$ cat src/rtl/ser_pkg.sv
// Shared state encoding and default idle level for bit_serializer.
// The PARITY state is only reachable when SER_PARITY_EN is defined.
package ser_pkg;

    typedef enum logic [1:0] {
        IDLE   = 2'b00,
        SHIFT  = 2'b01,
        PARITY = 2'b10
    } state_t;

    localparam logic SER_IDLE_LEVEL_DEF = 1'b0;

endpackage

$ cat src/rtl/bit_serializer.sv
// Parallel-to-serial front end: WIDTH-bit words in over valid/ready, one bit per clk out.
// Optional even-parity trailer bit when SER_PARITY_EN is defined.
module bit_serializer
    import ser_pkg::*;
#(
    parameter int unsigned WIDTH      = 8,
    parameter bit          MSB_FIRST  = 1'b1,
    parameter bit          IDLE_LEVEL = SER_IDLE_LEVEL_DEF
) (
    input  logic             clk,
    input  logic             reset,
    input  logic [WIDTH-1:0] din,
    input  logic             din_valid,
    output logic             din_ready,
    output logic             ser_out,
    output logic             ser_valid,
    output logic             word_done,
    output logic             busy
);

    localparam int unsigned      CNT_W = $clog2(WIDTH);
    localparam logic [CNT_W-1:0] LAST  = CNT_W'(WIDTH - 1);

    state_t           state;
    state_t           next_state;
    logic [WIDTH-1:0] shreg;
    logic [CNT_W-1:0] bit_cnt;
    logic             last_bit;
    logic             accept;
`ifdef SER_PARITY_EN
    logic             par_bit;
`endif

    assign last_bit = (state == SHIFT) && (bit_cnt == LAST);
    assign accept   = din_valid && din_ready;
    assign busy     = (state != IDLE);

    always_ff @(posedge clk or posedge reset) begin
        if (reset) begin
            state <= IDLE;
        end else begin
            state <= next_state;
        end
    end

    always_comb begin
        next_state = state;
        din_ready  = 1'b0;
        word_done  = 1'b0;
        case (state)
            IDLE: begin
                din_ready = 1'b1;
                if (din_valid) next_state = SHIFT;
            end
            SHIFT: begin
                if (last_bit) begin
`ifdef SER_PARITY_EN
                    next_state = PARITY;
`else
                    din_ready  = 1'b1;
                    word_done  = 1'b1;
                    next_state = din_valid ? SHIFT : IDLE;
`endif
                end
            end
`ifdef SER_PARITY_EN
            PARITY: begin
                din_ready  = 1'b1;
                word_done  = 1'b1;
                next_state = din_valid ? SHIFT : IDLE;
            end
`endif
            default: next_state = IDLE;
        endcase
    end

    // ser_out always shows the bit indexed by bit_cnt; shreg holds the bits still to come.
    always_ff @(posedge clk or posedge reset) begin
        if (reset) begin
            shreg     <= '0;
            bit_cnt   <= '0;
            ser_out   <= IDLE_LEVEL;
            ser_valid <= 1'b0;
`ifdef SER_PARITY_EN
            par_bit   <= 1'b0;
`endif
        end else if (accept) begin
            shreg     <= MSB_FIRST ? (din << 1) : (din >> 1);
            ser_out   <= MSB_FIRST ? din[WIDTH-1] : din[0];
            bit_cnt   <= '0;
            ser_valid <= 1'b1;
`ifdef SER_PARITY_EN
            par_bit   <= ^din;
`endif
        end else if (state == SHIFT) begin
            if (!last_bit) begin
                shreg     <= MSB_FIRST ? (shreg << 1) : (shreg >> 1);
                ser_out   <= MSB_FIRST ? shreg[WIDTH-1] : shreg[0];
                bit_cnt   <= bit_cnt + CNT_W'(1);
                ser_valid <= 1'b1;
            end else begin
`ifdef SER_PARITY_EN
                ser_out   <= par_bit;
                ser_valid <= 1'b1;
`else
                ser_out   <= IDLE_LEVEL;
                ser_valid <= 1'b0;
`endif
            end
        end else if (state == PARITY) begin
            ser_out   <= IDLE_LEVEL;
            ser_valid <= 1'b0;
        end
    end

endmodule

$ cat config.mk
export PLATFORM = asap7
export DESIGN_NAME = bit_serializer
export DESIGN_NICKNAME = d
export VERILOG_FILES = /design/src/rtl/ser_pkg.sv /design/src/rtl/bit_serializer.sv
export SDC_FILE = /design/constraint.sdc
export NUM_CORES = 1
export LEC_CHECK = 0
export ABC_AREA = 1
export BUFFER_PORTS_ARGS = -buffer_cell BUFx3_ASAP7_75t_R
export CORE_MARGIN = 1
export CORE_UTILIZATION = 54
export CORNER = BC
export DETAILED_ROUTE_END_ITERATION = 12
export PLACE_DENSITY = 0.79
export SYNTH_ARGS = -nofsm -noshare
export SYNTH_HDL_FRONTEND = slang
export SYNTH_SLANG_ARGS = --single-unit
$ cat constraint.sdc
# times in ps, capacitances in fF
create_clock -name clk -period 230 [get_ports clk]
set_input_delay 23 -clock clk [delete_from_list [all_inputs] [get_ports clk]]
set_output_delay 23 -clock clk [all_outputs]
set_load 1 [all_outputs]
==> out/results.tsv, run 1 <==
metric	value	unit
RR Startpoint	bit_cnt[0]	
mapped cell area	10.7	um2
Worst-path clk slew	17	ps
fin nets	115	
drt pass-1 iters	3	
unique cell type count in the Yosys netlist	18	
Final Cell Area	13.7	um2
DRC violations left	0	
Setup Crit Path Kind	reg -> out	
Reg area	4.93	um2
Bufs and invs on worst path	2	
Peak VDD IR	0.00978	V
Most used DFF post-synth	DFFASRHQNx1	
die area	41.5	um2
#FFs+latches synth	13	
Post-CTS Hold Buffers	0	
initial core utilization	56.5	%
GRT Resource Usage Total	5.58	%
FFs w/ async S/R, synth	100	%
critical path required time	207	ps
total routed wirelength	167	um
top-count cell post-synth	NAND2x1	
I/O pin cnt	16	
final global-route overflow total	0	
share of cells above drive strength 1	28.2	%
vias in the first global route	717	
fin util	72.8	%
clock tree buffer depth	2	
chip height	6.45	um
area of the multi-input gates	4.93	um2
Core Box Area	18.9	um2
min-delay src	din[4]	
CTS root buf	BUFx2	
total power draw	447	uW
top-area cell type share of the netlist area	46.2	%
most frequent cells after synthesis	NAND2x1, DFFASRHQNx1, INVx1	
H-tree depth	1	
initial DRC count	12	
MaxCap Viol Count	0	
crit path launch	bit_cnt[0]	
crit path cell chain	NOR2x2 > AOI21x1 > INVx1 > BUFx3	
Fin. Hold Viols	0	
DP Area	13.5	um2
largest fanout on the critical path	9	
Die W	6.45	um
f_max	5160	MHz
WL M3	89	um
Layout area overhead	28.8	%
Area contributors post-synth	DFFASRHQNx1, NAND2x1, AOI211x1, AOI21x1, INVx1	
Slew headroom	75.7	%
CP arrival	171	ps
register area share after synthesis	46.2	%
number of vias per cell	5.13	
Min Clock Period, post-route	194	ps
# rows	16	
slack of the critical path	36.3	ps
Max Slew Vio Count	0	
number of input and output port buffers inserted	15	
# clock sinks	13	
Worst-Skew Late Latency	30	ps
Post-Synthesis Cells	72	
postcts setup bufs	0	
Worst-Margin Slew	77.6	ps
Crit path largest cell delay	57	ps
Place WS	48.5	ps
cell with the largest stage delay on the worst path	DFFASRHQNx1	
WL M2	59	um
crit start category	flop	
PostCTS Resize Cnt	0	
status	finished clean	
endpoints failing setup	0	
PD cells	32500	nW/um2
Worst setup EP type	output port	
largest net degree at the start of global routing	14	
post-DR wirelength/cell	1.24	um
post-synth top area cell	DFFASRHQNx1	
Avg Cell Area, Syn	0.148	um2
CTS tree	built	
fillcell total	100	
Leakage	6.22	nW
setup repair after global routing missed its margin	false	
Top delay family on crit path	flip-flops	
post-DP HPWL	137	um
yosys synthesis warning count	1	
M4 wire len	12	um
routed vias	692	
cts bufs inserted	3	
final setup TNS	0	ps
Worst Hold Class	in -> reg	
Clock Skews	1.75	ps
Final ANT Viol Nets	0	
routability congestion estimate	0.489	
final period utilization	84.2	%
n_diodes	0	
wire length of the first global-routing pass	292	um
[metal layers]
layer	global-route usage [%]	part of all wire (%)	vias to the layer above
M7	0	0	-
M6	0	0	0
M5	2.38	3.6	0
M4	2.32	7.2	13
M3	11.9	53	33
M2	10.7	35	368
M1	-	-	278
[flip-flops by register name (all words and copies together) (netlist names)]
name       cells
bit_cnt        3
ser_out        1
ser_valid      1
shreg          7
state          1
[cells in the final DEF, fill, tap and decap left out]
master	synthesis	layout
BUFx3	0	16
NAND2x1	15	15
DFFASRHQNx1	13	13
TIEHIx1	1	13
INVx1	12	12
AOI21x1	9	9
AOI211x1	6	6
BUFx2	1	4
NOR2x2	3	3
OA21x2	2	2
AND3x1	2	2
INVx2	1	1
INVx6	1	1
XNOR2x2	1	1
OAI22x1	1	1
NOR2x1	1	1
OAI21x1	1	1
AO21x1	1	1
AO21x2	1	1
[final cells by class]
class                   instances  share of cell area (%)
tie cells                      13                    4.14
repair buffers                 16                    10.2
well taps                      32                    6.79
clock buffers                   4                    2.12
multi-input cells              43                    35.8
flip-flops and latches         13                    35.8
inverters                      14                    5.09
[per-stage QoR]
step                      hold WS, ps  cells
after floorplan                  24.4     84
after global placement           36.0    131
after detailed placement         36.4    131
after CTS                        2.01    135
after global routing            0.111    135
final                            1.95    135
[worst reg2reg max path: cells and delay by family (launching register included)]
family | cells | stage delay, ps
DFF | 1 | 57
AOI/OAI and AO/OA | 2 | 46
buffers and inverters | 1 | 12
and+or+nand+nor | 2 | 58
[final timing paths]
path | to | slack [ps] | cells past startpoint
worst max register to register | ser_valid | 46 | 5
max in group asynchronous | bit_cnt[1] | 209 | 2
min in group asynchronous | ser_out | 6 | 2
worst min-delay path | shreg[5] | 2 | 3
worst max-delay path | din_ready | 36 | 4
worst min register to register | shreg[1] | 40 | 1
[report_power, final]
part / switching (mW) / internal, mW / leakage [nW]
sequential: 0.0295 / 0.131 / 1.48
clock: 0.0275 / 0.0231 / 0.174
combinational: 0.140 / 0.0955 / 4.56
[cell families (layout without fill, tap and decap cells)]
| group | Yosys count | in the layout | share of synthesized area [%] |
|---|---|---|---|
| buffers and inverters | 15 | 34 | 7.24 |
| other | 1 | 13 | 0.410 |
| XOR/XNOR | 1 | 1 | 1.50 |
| AND/OR/NAND/NOR | 21 | 21 | 18.9 |
| AO/OA/AOI/OAI | 21 | 21 | 25.8 |
| flip-flops | 13 | 13 | 46.2 |
No activity file was read; power rests on OpenSTA's default activity.
==> run 2: changes to the inputs <==
Clock period 230 ps to 180 ps, I/O delays scaled along.
==> out/results.tsv, run 2 (synthesis gave the netlist of run 1 again) <==
metric	value	unit
status	finished clean	
final setup TNS	0	ps
I/O pin cnt	16	
PD cells	40400	nW/um2
n_diodes	0	
Slew headroom	74.9	%
final global-route overflow total	0	
Die W	6.45	um
fillcell total	104	
fin cells	144	
Reg with most FFs	shreg	
Final Cell Area	14.4	um2
Worst Hold Class	in -> async	
post-DP HPWL	133	um
Reg area	4.93	um2
H-tree depth	1	
commonest non-fill, non-tap cells in the layout	BUFx3, NAND2x1, DFFASRHQNx1, TIEHIx1	
Worst-Margin Slew	80.4	ps
die area	41.5	um2
CTS root buf	BUFx2	
# clock sinks	13	
share of cells above drive strength 1	33.9	%
post-DR wirelength/cell	1.26	um
M3 usage	12.6	%
global-route track usage on M2	11.0	%
wire length of the first global-routing pass	312	um
f_max	5740	MHz
largest net degree at the start of global routing	14	
DRC violations left	0	
vias in the first global route	747	
drt pass-1 iters	2	
Placed Cells	132	
Clock Skews	1.69	ps
initial core utilization	56.5	%
final period utilization	96.7	%
number of input and output port buffers inserted	15	
chip height	6.45	um
Core Box Area	18.9	um2
DP Area	13.5	um2
most common cell after layout, fill and taps aside	BUFx3	
Largest regs	shreg: 7 flops, bit_cnt: 3 flops	
Worst-path clk slew	18	ps
CP arrival	156	ps
MaxCap Viol Count	0	
Leakage	6.64	nW
Setup Crit Path Kind	reg -> out	
# rows	16	
GRT Resource Usage Total	5.81	%
GRT M4 Usage	2.42	%
initial DRC count	6	
fin nets	124	
setup repair after global routing missed its margin	false	
total routed wirelength	181	um
Layout area overhead	35.1	%
routed vias	734	
max reg flops	7	
Worst-Skew Late Latency	30	ps
Fin. Hold Viols	0	
routability congestion estimate	0.481	
R2R setup slack	9	ps
Peak VDD IR	0.0164	V
Max Slew Vio Count	0	
crit start category	flop	
Worst setup EP type	output port	
Min Clock Period, post-route	174	ps
Final ANT Viol Nets	0	
cts bufs inserted	3	
grt peak-use layer	M3	
largest fanout on the critical path	8	
CTS tree	built	
area of the multi-input gates	4.93	um2
number of vias per cell	5.10	
critical path required time	162	ps
clock tree buffer depth	2	
endpoints failing setup	0	
## run 2: changes by cell type in the layout (fill, tap and decap cells not counted), sizes merged
cell,before,now
BUF,20,29
## run 2: repair_timing
item                                   in CTS  in global routing
resized for setup                           0                  0
hold buffers                                7                  1
endpoints found under the hold margin       7                  1
setup buffers                               0                  0
## run 2: cell type report
cell class                      count  area share (%)
Inverter                           14            4.85
Sequential cell                    13            34.2
Clock buffer                        4            2.02
Tie cell                           13            3.94
Tap cell                           32            6.47
Multi-Input combinational cell     43            34.2
Timing Repair Buffer               25            14.4
## run 2: critical path, cell delays in order, from the launching register on
cell         delay [ps]
DFFASRHQNx1          58
NOR2x2               13
BUFx3                21
AND3x1               20
BUFx3                13
## run 2: stage by stage
step | power [mW] | utilization (%) | hold slack, ps | worst slack [ps]
global placement | 0.514 | 71.7 | 30.9 | 16.8
detailed placement | 0.518 | 71.7 | 31.4 | 13.5
finish | 0.582 | 76.3 | 1.78 | 5.89
global route | 0.605 | 76.3 | 2.67 | 1.36
floorplan | 0.448 | - | 19.4 | 7.96
CTS | 0.585 | 75.9 | 0.134 | 5.74
## run 2: power breakdown
part / leakage [nW] / switching, mW / internal, mW
sequential: 1.48 / 0.0400 / 0.167
combinational: 4.98 / 0.180 / 0.130
clock: 0.174 / 0.0354 / 0.0296
## run 2: final timing paths
path | startpoint | depth (start not counted) | to
worst min-delay path | reset | 2 | shreg[7]
max in group asynchronous | reset | 2 | shreg[2]
min in group clk | din_valid | 4 | ser_out
worst max-delay path | bit_cnt[0] | 4 | word_done
worst max register to register | bit_cnt[0] | 5 | ser_valid
worst min register to register | shreg[1] | 1 | shreg[1]
## run 2: routing by layer
layer	routed length, um	part of all wire, %	vias to the layer above
M3	97	54	38
M7	0	0	-
M5	8	4.4	0
M6	0	0	0
M2	60	33	387
M1	-	-	296
M4	14	7.7	13
